<file path="config.mk">
export PLATFORM = asap7
export DESIGN_NAME = pwm_peripheral
export DESIGN_NICKNAME = d
export VERILOG_FILES = /design/src/rtl/pwm_peripheral_pkg.sv /design/src/rtl/pwm_timebase.sv /design/src/rtl/pwm_peripheral.sv
export SDC_FILE = /design/constraint.sdc
export NUM_CORES = 1
export LEC_CHECK = 0
export ABC_AREA = 1
export BUFFER_PORTS_ARGS = -buffer_cell BUFx2_ASAP7_75t_R
export CORE_MARGIN = 1
export CORE_UTILIZATION = 55
export CORNER = BC
export DETAILED_ROUTE_END_ITERATION = 10
export MAX_ROUTING_LAYER = M5
export PLACE_DENSITY_LB_ADDON = 0.05
export RECOVER_POWER = 100
export SYNTH_ARGS = -nofsm -noshare
export SYNTH_HDL_FRONTEND = slang
export SYNTH_SLANG_ARGS = --single-unit
</file>
<file path="constraint.sdc">
# times in ps, capacitances in fF
create_clock -name clk -period 250 [get_ports clk]
set_input_delay 37.5 -clock clk [delete_from_list [all_inputs] [get_ports clk]]
set_output_delay 37.5 -clock clk [all_outputs]
set_load 0.5 [all_outputs]
</file>
<file path="src/rtl/pwm_peripheral_pkg.sv">
// Shared constants and combinational helpers for the PWM output stage.
package pwm_peripheral_pkg;

  localparam int PWM_BITS        = 8;
  localparam int CLK_DIV_DEFAULT = 13;
  localparam int NUM_OUT         = 16;

  localparam logic [PWM_BITS-1:0] DUTY_FULL = 8'hFF;
  localparam logic [PWM_BITS-1:0] COUNT_MAX = 8'hFF;

  // Full-scale duty must mean 100% high, not 255/256, so it bypasses the compare.
  function automatic logic pwm_level(input logic [PWM_BITS-1:0] count,
                                     input logic [PWM_BITS-1:0] duty);
    return (count < duty) || (duty == DUTY_FULL);
  endfunction

  function automatic logic [NUM_OUT-1:0] out_mux(input logic [NUM_OUT-1:0] en_out,
                                                 input logic [NUM_OUT-1:0] en_pwm,
                                                 input logic               level);
    return en_out & (~en_pwm | {NUM_OUT{level}});
  endfunction

endpackage

</file>
<file path="src/rtl/pwm_timebase.sv">
// Prescaler and PWM period counter; flags the period boundary and period start.
module pwm_timebase
  import pwm_peripheral_pkg::*;
#(
  parameter int CLK_DIV = CLK_DIV_DEFAULT
) (
  input  logic                clk_i,
  input  logic                rst_ni,
  output logic [PWM_BITS-1:0] count_o,
  output logic                boundary_o,
  output logic                start_o
);

  localparam logic [7:0] PRESC_LAST = 8'(CLK_DIV - 1);

  logic [7:0]          presc_q, presc_d;
  logic [PWM_BITS-1:0] count_q, count_d;
  logic                tick_s;

  // Next-state for prescaler and counter; the counter wraps 255 -> 0 naturally.
  always_comb begin
    tick_s  = (presc_q == PRESC_LAST);
    presc_d = presc_q + 8'd1;
    count_d = count_q;
    if (tick_s) begin
      presc_d = 8'd0;
      count_d = count_q + 8'd1;
    end else begin
      count_d = count_q;
    end
  end

  // Counter state registers.
  always_ff @(posedge clk_i or negedge rst_ni) begin
    if (!rst_ni) begin
      presc_q <= 8'd0;
      count_q <= 8'd0;
    end else begin
      presc_q <= presc_d;
      count_q <= count_d;
    end
  end

  assign count_o    = count_q;
  assign boundary_o = tick_s && (count_q == COUNT_MAX);
  assign start_o    = (presc_q == 8'd0) && (count_q == 8'd0);

endmodule

</file>
<file path="src/rtl/pwm_peripheral.sv">
// Drives 16 pins static low, static high or PWM from the SPI control registers.
module pwm_peripheral
  import pwm_peripheral_pkg::*;
#(
  parameter int CLK_DIV = CLK_DIV_DEFAULT
) (
  input  logic               clk,
  input  logic               rst_n,
  input  logic [7:0]         en_reg_out_7_0,
  input  logic [7:0]         en_reg_out_15_8,
  input  logic [7:0]         en_reg_pwm_7_0,
  input  logic [7:0]         en_reg_pwm_15_8,
  input  logic [7:0]         pwm_duty_cycle,
  output logic [NUM_OUT-1:0] out,
  output logic               pwm_period_start
);

  logic [PWM_BITS-1:0] count_s;
  logic                boundary_s;
  logic                start_s;
  logic                level_s;
  logic [NUM_OUT-1:0]  en_out_s;
  logic [NUM_OUT-1:0]  en_pwm_s;

  logic [PWM_BITS-1:0] duty_shadow_q, duty_shadow_d;
  logic [NUM_OUT-1:0]  out_q, out_d;
  logic                period_start_q, period_start_d;

  pwm_timebase #(
    .CLK_DIV(CLK_DIV)
  ) u_timebase (
    .clk_i      (clk),
    .rst_ni     (rst_n),
    .count_o    (count_s),
    .boundary_o (boundary_s),
    .start_o    (start_s)
  );

  assign en_out_s = {en_reg_out_15_8, en_reg_out_7_0};
  assign en_pwm_s = {en_reg_pwm_15_8, en_reg_pwm_7_0};

  // Duty is only sampled at the period boundary so a period never sees a mid-cycle change.
  always_comb begin
    duty_shadow_d = duty_shadow_q;
    if (boundary_s) begin
      duty_shadow_d = pwm_duty_cycle;
    end else begin
      duty_shadow_d = duty_shadow_q;
    end
    level_s        = pwm_level(count_s, duty_shadow_q);
    out_d          = out_mux(en_out_s, en_pwm_s, level_s);
    period_start_d = start_s;
  end

  // Output and shadow registers.
  always_ff @(posedge clk or negedge rst_n) begin
    if (!rst_n) begin
      duty_shadow_q  <= 8'h00;
      out_q          <= 16'h0000;
      period_start_q <= 1'b0;
    end else begin
      duty_shadow_q  <= duty_shadow_d;
      out_q          <= out_d;
      period_start_q <= period_start_d;
    end
  end

  assign out              = out_q;
  assign pwm_period_start = period_start_q;

endmodule

</file>
Word-level counts from Yosys, hierarchy flattened --
Index checks and enable logic that the tools add are counted.
Storage, ports and cells: register bits 41, logic and storage cells 20, input bits 42
Operators by class: order comparisons 1, bitwise gates (word level) 3, equality and inequality tests 3, add/subtract/negate cells 2, reductions and logical operators 5, muxes and demuxes 1
Operators with widths (number):
- 8-bit by 1-bit adder with 8-bit output, second input constant | 2
- 16-bit bitwise AND | 1
- 8-bit == test, second input constant | 2
- 8-bit zero test | 2
- 16-bit NOT | 1
- 16-bit OR | 1
- 8-bit by 4-bit == test with 1-bit output, second input constant | 1
- 8-bit < comparator | 1
- 8-bit 2-to-1 mux | 1
- 1-bit logical AND | 2
- 1-bit logical OR | 1

Longest topological paths before layout --
Gate-level depths: netlist of run 1.
depth after elaboration 4, gate-level depth with buffers 8, gate-level depth less buffers 7

Modules after synthesis --
A second synthesis of run 1 with hierarchy kept.
Second synthesis, totals: cells, all modules 217, area total of the unflattened synthesis 31.434 µm²
Modules (own cells, without submodules):
- pwm_peripheral | area each 18.065 µm², sequential area each 9.477 µm², times used 1, cells an instance 129
- pwm_timebase | area each 13.370 µm², sequential area each 6.065 µm², times used 1, cells an instance 88

Least setup slack after synthesis of run 1 --
No wires, ideal clock.
path kind register to register, start point register u_timebase.count_q[4] (netlist: u_timebase.count_o[4]), end point register out_q[10] (netlist: out[10]), data arrival time 165.6 ps, slack 69.4 ps, required time 235.0 ps, cell stages (with the launch flop) 8, path buffers 1, clock period less this slack 180.6 ps, cells stage by stage DFFASRHQNx1 -> XNOR2x2 -> NAND2x1 -> NOR2x1 -> NAND2x1 -> AOI21x1 -> BUFx6f -> AOI21x1
Between the ends: longest elaborated chain between the ends 4
Ends and longest elaborated chain:
- from (decl) | line pwm_timebase.sv:17 | logic [PWM_BITS-1:0] count_q, count_d;
- from (signal assigned) | line pwm_timebase.sv:40 | count_q <= count_d;
- 8-bit < comparator | line pwm_peripheral_pkg.sv:14 | return (count < duty) || (duty == DUTY_FULL);
- 1-bit logical OR | line pwm_peripheral_pkg.sv:14
- 16-bit OR | line pwm_peripheral_pkg.sv:20 | return en_out & (~en_pwm | {NUM_OUT{level}});
- 16-bit bitwise AND | line pwm_peripheral_pkg.sv:20
- via out_d[10] | line pwm_peripheral.sv:26 | logic [NUM_OUT-1:0] out_q, out_d;
- to (signal assigned) | line pwm_peripheral.sv:63 | out_q <= out_d;
- to (decl) | line pwm_peripheral.sv:26
The timed path passes the listed nets, and every way through them passes these cells. A chain may end at the register's enable or synchronous reset.

Worst setup path in the final report of run 1 --
start point register u_timebase.presc_q[5], end point register u_timebase.count_q[4] (netlist: u_timebase.count_o[4])
Between the ends: longest elaborated chain between the ends 1
Ends and longest elaborated chain:
- from (decl) | line pwm_timebase.sv:16 | logic [7:0] presc_q, presc_d;
- from (signal assigned) | line pwm_timebase.sv:39 | presc_q <= presc_d;
- 8-bit by 4-bit == test with 1-bit output | line pwm_timebase.sv:22 | tick_s = (presc_q == PRESC_LAST);
No other way between the ends.

==> flow_summary.json, run 1 <==
{
  "crit_path_start_kind": "flop",
  "worstReg2RegEnd": "u_timebase.count_o[4]",
  "die_area_sq_um": 94.8,
  "slew_viol_final": 0,
  "cp_top_family": "simple AND/OR/NAND/NOR gates",
  "wl_per_cell_microns": 1.38,
  "routed_via_density": 5.46,
  "syn-cell-area_sq_um": 32.9,
  "htree_levels": 2,
  "die_w_microns": 9.74,
  "setup_slack_ps": 27.9,
  "cts_buffers": 5,
  "netlist_instances": 232,
  "yosysWarnings": 1,
  "ys.flop_type": "DFFASRHQNx1",
  "worstMarginPinSlew_ps": 133,
  "cts_tree": "done",
  "multi_input_comb_area_sq_um": 13.4,
  "fin_tns_setup_ps": 0,
  "path_class": "reg2reg",
  "initial_core_util_pct": 56.8,
  "powerDensity_nw_per_um2": 8920,
  "ctsLongestPathBuffers": 2,
  "syn_avg_cell_area_sq_um": 0.142,
  "dr.pass1.iters": 2,
  "track_usage_pct": 9.81,
  "ctsHoldBuffers": 15,
  "setup_violations": 0,
  "ys_ff_latch": 41,
  "min_period_over_period_pct": 88.9,
  "clock-sinks": 41,
  "utilization_pct": 71.4,
  "skew_ps": 3.31,
  "hp-class": "in2reg",
  "synth_top_area_share_pct": 47.2,
  "ir_worst_vdd_mv": 2.66,
  "async_reset_ff_share_pct": 100,
  "critPathLaunch": "u_timebase.presc_q[5]",
  "drt-total-wl_microns": 555,
  "ys_types": 26,
  "grt_max_degree": 42,
  "cp_num_buf_inv": 3,
  "synth_most_common_cell": "INVx1",
  "area.sequential_sq_um": 15.5,
  "vias": 2194,
  "design.final.nets": 388,
  "min_period_ps": 222,
  "rsz0062_at_grt": "false",
  "ios": 59,
  "hpwlAfterDp_microns": 438,
  "n_fill_cell": 333,
  "dp_slack_ps": 46.0,
  "antenna_cells": 0,
  "place_congestion": 0.562,
  "cts_setup_buffers": 0,
  "clk_latency_ps": 39,
  "worst-r2r-cell-count": 7,
  "cp_slowest_stage_delay_ps": 53,
  "core_sq_um": 58.0,
  "drtIter0Drc": 50,
  "r2r_start": "u_timebase.presc_q[5]",
  "maxCapViolCount": 0,
  "finalHoldViolCount": 0,
  "clk_pin_slew_worst_paths_ps": 28,
  "grt_pass1_wl_microns": 923,
  "drc": 0,
  "cp_max_fo": 12,
  "synth_area_leaders": "DFFASRHQNx1 (47%), INVx1 (8.5%), AOI21x1 (7.1%)",
  "cp_slowest_cell": "DFFASRHQNx1",
  "area_growth_pct": 25.6,
  "layout-drive-gt1-share_pct": 30.1,
  "max_clock_freq_mhz": 4500,
  "cp.required_ps": 279,
  "grt_overflow": 0,
  "yosysTopAreaCell": "DFFASRHQNx1",
  "outcome": "complete, no violations",
  "holdPathStages": 3,
  "grt_pass1_vias": 2148,
  "critical_path_arrival_ps": 251,
  "ff2ff_setup_slack_ps": 28,
  "hold_path_startpoint": "en_reg_out_15_8[2]",
  "cts_resized": 0,
  "holdPathEnd": "out[10]",
  "port_buffers": 58,
  "p_leak_nw": 19.6,
  "root_buffer": "BUFx2",
  "worst-path-stages": 7,
  "rows": 28,
  "critPathCaptureType": "flop",
  "dieHeight_microns": 9.74,
  "crit_chain": "INVx1, OR4x1, NOR2x1, INVx1, BUFx2, NOR2x1, XOR2x2",
  "ys_seq_area_share_pct": 47.2,
  "ant_nets": 0,
  "relSlewSlack_pct": 58.4,
  "synthTopCellsByCount": "INVx1 (64), DFFASRHQNx1 (41), NOR2x1 (21), AOI21x1 (20), OAI21x1 (18)"
}
==> layout by cell type, fill, tap and decap left out, types with 2 or more instances in the layout <==
master	synthesis	layout
XNOR2x1	5	5
INVx1	64	64
DFFASRHQNx1	41	41
NOR2x1	21	22
AOI21x1	20	20
OAI21x1	18	18
NAND2x1	13	13
XOR2x2	12	12
NOR3x1	2	2
NAND3x1	4	4
AND4x1	2	2
TIEHIx1	1	41
OR4x1	3	3
AND2x2	3	3
BUFx2	1	81
AO21x1	5	5
AND3x1	2	2
OA21x2	2	2
==> per-stage QoR <==
step | std cells | instance area [sq um] | hold slack, ps | power (mW)
floorplan | 272 | 34.7 | 20.6 | 0.206
global placement | 379 | 39.6 | 44.8 | 0.233
detailed placement | 379 | 39.6 | 45.0 | 0.233
CTS | 401 | 41.4 | 0.0134 | 0.372
global route | 402 | 41.4 | 1.73 | 0.381
finish | 402 | 41.4 | 3.71 | 0.369
==> power breakdown <==
part           switching (mW)  internal, mW  total, mW
Sequential            0.00145         0.184      0.186
Combinational          0.0246        0.0229     0.0475
Clock                  0.0797        0.0565      0.136
==> cell type report <==
class	instances	area share (%)
Timing Repair Buffer	76	13.4
Tie cell	41	4.33
Tap cell	56	3.95
Multi-Input combinational cell	117	32.4
Clock buffer	6	1.44
Inverter	64	6.77
Clock inverter	1	0.176
Sequential cell	41	37.6
==> tightest hold or removal path: cells and delay by family <==
family | cells | cell delay [ps]
buffers and inverters | 2 | 16
AOI/OAI and AO/OA | 1 | 5
==> flip-flops by register name, indices dropped and copies added, names as in the netlist <==
name                cells
duty_shadow_q           8
out                    16
pwm_period_start        1
u_timebase.count_o      8
u_timebase.presc_q      8
==> how the worst max path moves through the flow <==
| stage | to | slack, ps |
|---|---|---|
| 6_report | u_timebase.count_o[4] | 28 |
| 5_1_grt | u_timebase.count_o[4] | 21 |
| 4_1_cts | out[15] | 41 |
| 3_5_place_dp | out[15] | 46 |
| 3_3_place_gp | out[10] | 48 |
| 2_1_floorplan | out[10] | 69 |
==> per-layer routing <==
layer | wire length [microns] | vias up | global-route usage, % | part of all wire (%)
M1 | - | 865 | - | -
M2 | 190 | 1161 | 14.4 | 34
M3 | 280 | 118 | 15.7 | 50
M4 | 37 | 50 | 2.70 | 6.7
M5 | 46 | 0 | 4.13 | 8.3
M6 | 0 | 0 | - | 0
M7 | 0 | - | - | 0
==> cells by family (layout without fill, tap and decap cells) <==
family,Yosys count,after routing,synth area share [%]
buf+inv,73,147,11.8
simple gates,53,53,16.1
compound gates,45,45,15.4
flops,41,41,47.2
xor+xnor,18,18,8.99
fa+ha+maj,1,1,0.398
other cells,1,41,0.133
Power figures use the tool's default switching activity.
==> run 2: changes to the inputs <==
--- a/config.mk
+++ b/config.mk
@@ -6,11 +6,11 @@
 export NUM_CORES = 1
 export LEC_CHECK = 0
 export ABC_AREA = 1
-export BUFFER_PORTS_ARGS = -buffer_cell BUFx2_ASAP7_75t_R
 export CORE_MARGIN = 1
-export CORE_UTILIZATION = 55
+export CORE_UTILIZATION = 57
 export CORNER = BC
 export DETAILED_ROUTE_END_ITERATION = 10
+export DONT_BUFFER_PORTS = 1
 export MAX_ROUTING_LAYER = M5
 export PLACE_DENSITY_LB_ADDON = 0.05
 export RECOVER_POWER = 100
==> constraint.sdc (replaced) <==
# times in ps, capacitances in fF
create_clock -name clk -period 190 [get_ports clk]
set_input_delay 28.5 -clock clk [delete_from_list [all_inputs] [get_ports clk]]
set_output_delay 28.5 -clock clk [all_outputs]
set_load 0.5 [all_outputs]
==> flow_summary.json, run 2 (synthesis results as in run 1) <==
{
  "outcome": "complete, no violations",
  "antenna_cells": 0,
  "cts_buffers": 5,
  "cts_resized": 0,
  "skew_ps": 3.32,
  "holdPathEnd": "out[3]",
  "track_usage_pct": 11.9,
  "setup_violations": 0,
  "pwr-share-clk_pct": 36.6,
  "max_clock_freq_mhz": 5530,
  "p_leak_nw": 21.8,
  "layout-drive-gt1-share_pct": 34.0,
  "min_period_over_period_pct": 95.2,
  "sw_frac_of_total_pct": 28.9,
  "cp.required_ps": 219,
  "path_class": "reg2reg",
  "grt_max_degree": 42,
  "drc": 0,
  "grt_pass1_wl_mm": 1.04,
  "worstMarginPinSlew_ps": 140,
  "core_sq_um": 55.1,
  "ios": 59,
  "ctsLongestPathBuffers": 2,
  "grt_overflow": 0,
  "largest_reg_flops": 16,
  "powerDensity_nw_per_um2": 11400,
  "crit_chain": "NOR2x1, NAND2x1, NOR3x1, NAND3x1, BUFx3, OAI21x1, OAI21x1",
  "clock-sinks": 41,
  "die_w_microns": 9.60,
  "dr.pass1.iters": 2,
  "utilization_pct": 78.1,
  "critical_path_arrival_ps": 210,
  "multi_input_comb_area_sq_um": 13.5,
  "critPathCaptureType": "flop",
  "cpMostUsedCell": "OAI21x1",
  "area.sequential_sq_um": 15.5,
  "cp_max_fo": 8,
  "worst-r2r-cell-count": 7,
  "port_buffers": 0,
  "place_congestion": 0.548,
  "grt_pass1_vias": 2350,
  "hold_path_startpoint": "en_reg_pwm_7_0[3]",
  "hp-class": "in2reg",
  "ff2ff_setup_slack_ps": 9,
  "seqPwrFrac_pct": 49.7,
  "initial_core_util_pct": 59.8,
  "dieHeight_microns": 9.60,
  "rsz0062_at_grt": "false",
  "finalHoldViolCount": 0,
  "routed_via_density": 5.63,
  "min_period_ps": 181,
  "wl_per_cell_microns": 1.49,
  "crit_path_start_kind": "flop",
  "design.final.nets": 407,
  "slew_viol_final": 0,
  "area_growth_pct": 30.8,
  "ir_worst_vdd_mv": 3.70,
  "drt-total-wl_microns": 624,
  "cp_slowest_stage_delay_ps": 61,
  "rows": 27,
  "cp_slowest_cell": "DFFASRHQNx1",
  "mostFrequentLayoutCells": "BUFx2 (87), INVx1 (64), DFFASRHQNx1 (41), TIEHIx1 (41), NOR2x1 (21)",
  "hpwlAfterDp_microns": 416,
  "cts_setup_buffers": 0,
  "worstReg2RegEnd": "duty_shadow_q[6]",
  "clk_pin_slew_worst_paths_ps": 27,
  "drtIter0Drc": 7,
  "fin_tns_setup_ps": 0,
  "vias": 2359,
  "r2r_start": "u_timebase.count_o[3]",
  "comb_power_share_pct": 13.7,
  "n_fill_cell": 262,
  "clk_latency_ps": 39,
  "root_buffer": "BUFx2",
  "die_area_sq_um": 92.2,
  "ctsHoldBuffers": 81,
  "p_sw_mw": 0.142,
  "htree_levels": 2,
  "holdPathStages": 3,
  "relSlewSlack_pct": 56.4,
  "ant_nets": 0,
  "maxCapViolCount": 0,
  "internal_power_mw": 0.350,
  "final_common_cell": "BUFx2",
  "cts_tree": "done"
}
## run 2: changes by cell type in the layout (fill, tap and decap cells not counted), sizes merged
| cell | previous run | this run |
|---|---|---|
| BUF | 82 | 101 |
## run 2: how the worst max path moves through the flow
stage,from,end,slack [ps],cells past startpoint
2_1_floorplan,u_timebase.count_o[4],out[10],9,7
3_3_place_gp,u_timebase.count_o[3],duty_shadow_q[7],14,7
3_5_place_dp,u_timebase.count_o[3],duty_shadow_q[3],12,7
4_1_cts,u_timebase.count_o[3],duty_shadow_q[0],8,7
5_1_grt,u_timebase.count_o[3],duty_shadow_q[6],1,7
6_report,u_timebase.count_o[3],duty_shadow_q[6],9,7
## run 2: area by class of cell
type,count,area share [%]
clock buffers,6,1.39
clock inverters,1,0.169
inverters,64,6.50
multi-input cells,117,31.2
flip-flops and latches,41,36.1
well taps,54,3.66
tie cells,41,4.16
repair buffers,95,16.8
## run 2: metal layers
layer | share of wire, % | global-route usage (%) | up-vias | wire length (microns)
M3 | 51 | 19.3 | 153 | 317
M7 | 0 | - | - | 0
M1 | - | - | 905 | -
M2 | 32 | 18.0 | 1244 | 202
M5 | 8.5 | 4.38 | 0 | 53
M4 | 8.0 | 2.92 | 57 | 50
M6 | 0 | - | 0 | 0
## run 2: stage by stage
step | power, mW | std cells | area, sq um | setup WS [ps] | hold slack (ps)
final | 0.492 | 419 | 43.1 | 9.21 | 2.54
after global routing | 0.504 | 419 | 43.1 | 1.04 | 1.35
after CTS | 0.491 | 419 | 43.1 | 7.95 | 1.42
after detailed placement | 0.273 | 331 | 36.5 | 11.6 | 12.2
after global placement | 0.273 | 331 | 36.5 | 13.8 | 12.4
after floorplan | 0.271 | 272 | 34.7 | 9.36 | 11.6
## run 2: worst max-delay path, delay by kind of cell, from the launching register on
family	cells	cell delay (ps)
and+or+nand+nor	4	66
DFF	1	61
buffers and inverters	1	22
AOI/OAI and AO/OA	2	18
## run 2: power groups by stage
stage,Clock (mW),Sequential [mW],Combinational (mW)
global route,0.188,0.245,0.0717
finish,0.180,0.244,0.0676
detailed placement,0,0.252,0.0215
global placement,0,0.251,0.0213
floorplan,0,0.251,0.0199
CTS,0.181,0.244,0.0658
==> run 3: changes to the inputs <==
--- a/config.mk
+++ b/config.mk
@@ -12,7 +12,7 @@
 export DETAILED_ROUTE_END_ITERATION = 10
 export DONT_BUFFER_PORTS = 1
 export MAX_ROUTING_LAYER = M5
-export PLACE_DENSITY_LB_ADDON = 0.05
+export PLACE_DENSITY = 0.78
 export RECOVER_POWER = 100
 export SYNTH_ARGS = -nofsm -noshare
 export SYNTH_HDL_FRONTEND = slang
==> flow_summary.json, run 3 (synthesis results as in run 1) <==
{
  "cts_tree": "done",
  "htree_levels": 2,
  "dr.pass1.iters": 3,
  "ios": 59,
  "ant_nets": 0,
  "grt_max_degree": 42,
  "core_sq_um": 55.1,
  "path_class": "reg2reg",
  "place_congestion": 0.560,
  "finalHoldViolCount": 0,
  "hpwlAfterDp_microns": 406,
  "dieHeight_microns": 9.60,
  "clock-sinks": 41,
  "cp.required_ps": 225,
  "n_fill_cell": 209,
  "port_buffers": 0,
  "final_cells": 421,
  "relSlewSlack_pct": 56.9,
  "initial_core_util_pct": 59.8,
  "rsz0062_at_grt": "false",
  "p_leak_nw": 21.9,
  "min_period_ps": 183,
  "powerDensity_nw_per_um2": 11400,
  "ctsLongestPathBuffers": 2,
  "wl_per_cell_microns": 1.67,
  "die_w_microns": 9.60,
  "crit_chain": "INVx1, OR4x1, NOR2x2, INVx1, BUFx3, OAI21x1, OAI21x1",
  "clk_latency_ps": 40,
  "mostFrequentLayoutCells": "BUFx2 (89), INVx1 (64), DFFASRHQNx1 (41), TIEHIx1 (41), NOR2x1 (21)",
  "die_area_sq_um": 92.2,
  "routed_via_density": 5.80,
  "area.sequential_sq_um": 15.5,
  "final_common_cell": "BUFx2",
  "outcome": "complete, no violations",
  "setup_violations": 0,
  "layout-drive-gt1-share_pct": 34.3,
  "maxCapViolCount": 0,
  "cp_slowest_cell": "DFFASRHQNx1",
  "fin_tns_setup_ps": 0,
  "grt_pass1_wl_mm": 1.11,
  "track_usage_pct": 13.0,
  "drt-total-wl_microns": 703,
  "drtIter0Drc": 34,
  "hp-class": "in2reg",
  "cp_slowest_stage_delay_ps": 43,
  "grt_pass1_vias": 2445,
  "slew_viol_final": 0,
  "dp_cells": 332,
  "skew_ps": 4.36,
  "max_clock_freq_mhz": 5450,
  "clk_pin_slew_worst_paths_ps": 28,
  "multi_input_comb_area_sq_um": 13.5,
  "design.final.nets": 409,
  "critical_path_arrival_ps": 218,
  "vias": 2440,
  "cts_buffers": 5,
  "antenna_cells": 0,
  "largest_reg_flops": 16,
  "drc": 0,
  "area_growth_pct": 31.0,
  "min_period_over_period_pct": 96.5,
  "worstMarginPinSlew_ps": 138,
  "grt_overflow": 0,
  "crit_path_start_kind": "flop",
  "cp_max_fo": 10,
  "critPathCaptureType": "flop",
  "cp_top_family": "buffers and inverters",
  "rows": 27,
  "total_power_mw": 0.492,
  "ff2ff_setup_slack_ps": 7,
  "ir_worst_vdd_mv": 4.05,
  "root_buffer": "BUFx2",
  "cp_num_buf_inv": 3
}
==> run 3: routing by layer <==
metal / track usage (%) / wire length (microns)
M5: 4.43 / 56
M6: - / 0
M3: 22.3 / 382
M4: 2.97 / 58
M2: 18.8 / 206
M7: - / 0
==> run 3: power breakdown <==
| group | internal, mW | switching, mW | leakage [nW] |
|---|---|---|---|
| Clock | 0.0742 | 0.105 | 0.495 |
| Sequential | 0.242 | 0.00216 | 4.77 |
| Combinational | 0.0330 | 0.0360 | 16.7 |
| Total | 0.350 | 0.143 | 21.9 |
==> run 3: stage by stage <==
step	setup slack [ps]	instance area [sq um]	hold WS (ps)	utilization [%]
after floorplan	9.36	34.7	11.6	-
after detailed placement	11.5	36.5	12.4	66.3
after CTS	8.60	43.1	1.94	78.2
after global routing	2.32	43.2	1.22	78.3
final	6.60	43.2	2.89	78.3
after global placement	13.6	36.5	12.4	66.3
==> run 3: worst min-delay path: stages <==
cell and delay [ps]:
BUFx2 10, BUFx2 12, AOI21x1 6
==> run 3: cell type report <==
| class | instances | share of cell area [%] |
|---|---|---|
| clock buffers | 6 | 1.39 |
| clock inverters | 1 | 0.169 |
| inverters | 64 | 6.49 |
| multi-input cells | 117 | 31.2 |
| flip-flops and latches | 41 | 36.0 |
| well taps | 54 | 3.65 |
| tie cells | 41 | 4.16 |
| repair buffers | 97 | 17.0 |
==> run 3: timing repair <==
action                                  in CTS  in global routing
hold buffers                                81                  0
endpoints found under the setup margin       0                  1
hold endpoints to repair                    65                  0
resized for setup                            0                  0
setup buffers                                0                  1
==> run 3: path summary, 6_finish.rpt <==
check / startpoint / to / cells after the start
min: en_reg_pwm_15_8[7] / out[15] / 3
max: u_timebase.presc_q[4] / duty_shadow_q[6] / 7
max reg2reg: u_timebase.presc_q[4] / duty_shadow_q[6] / 7
min reg2reg: u_timebase.presc_q[0] / u_timebase.presc_q[0] / 1
min in group asynchronous: rst_n / out[10] / 1
max in group asynchronous: rst_n / u_timebase.presc_q[1] / 1
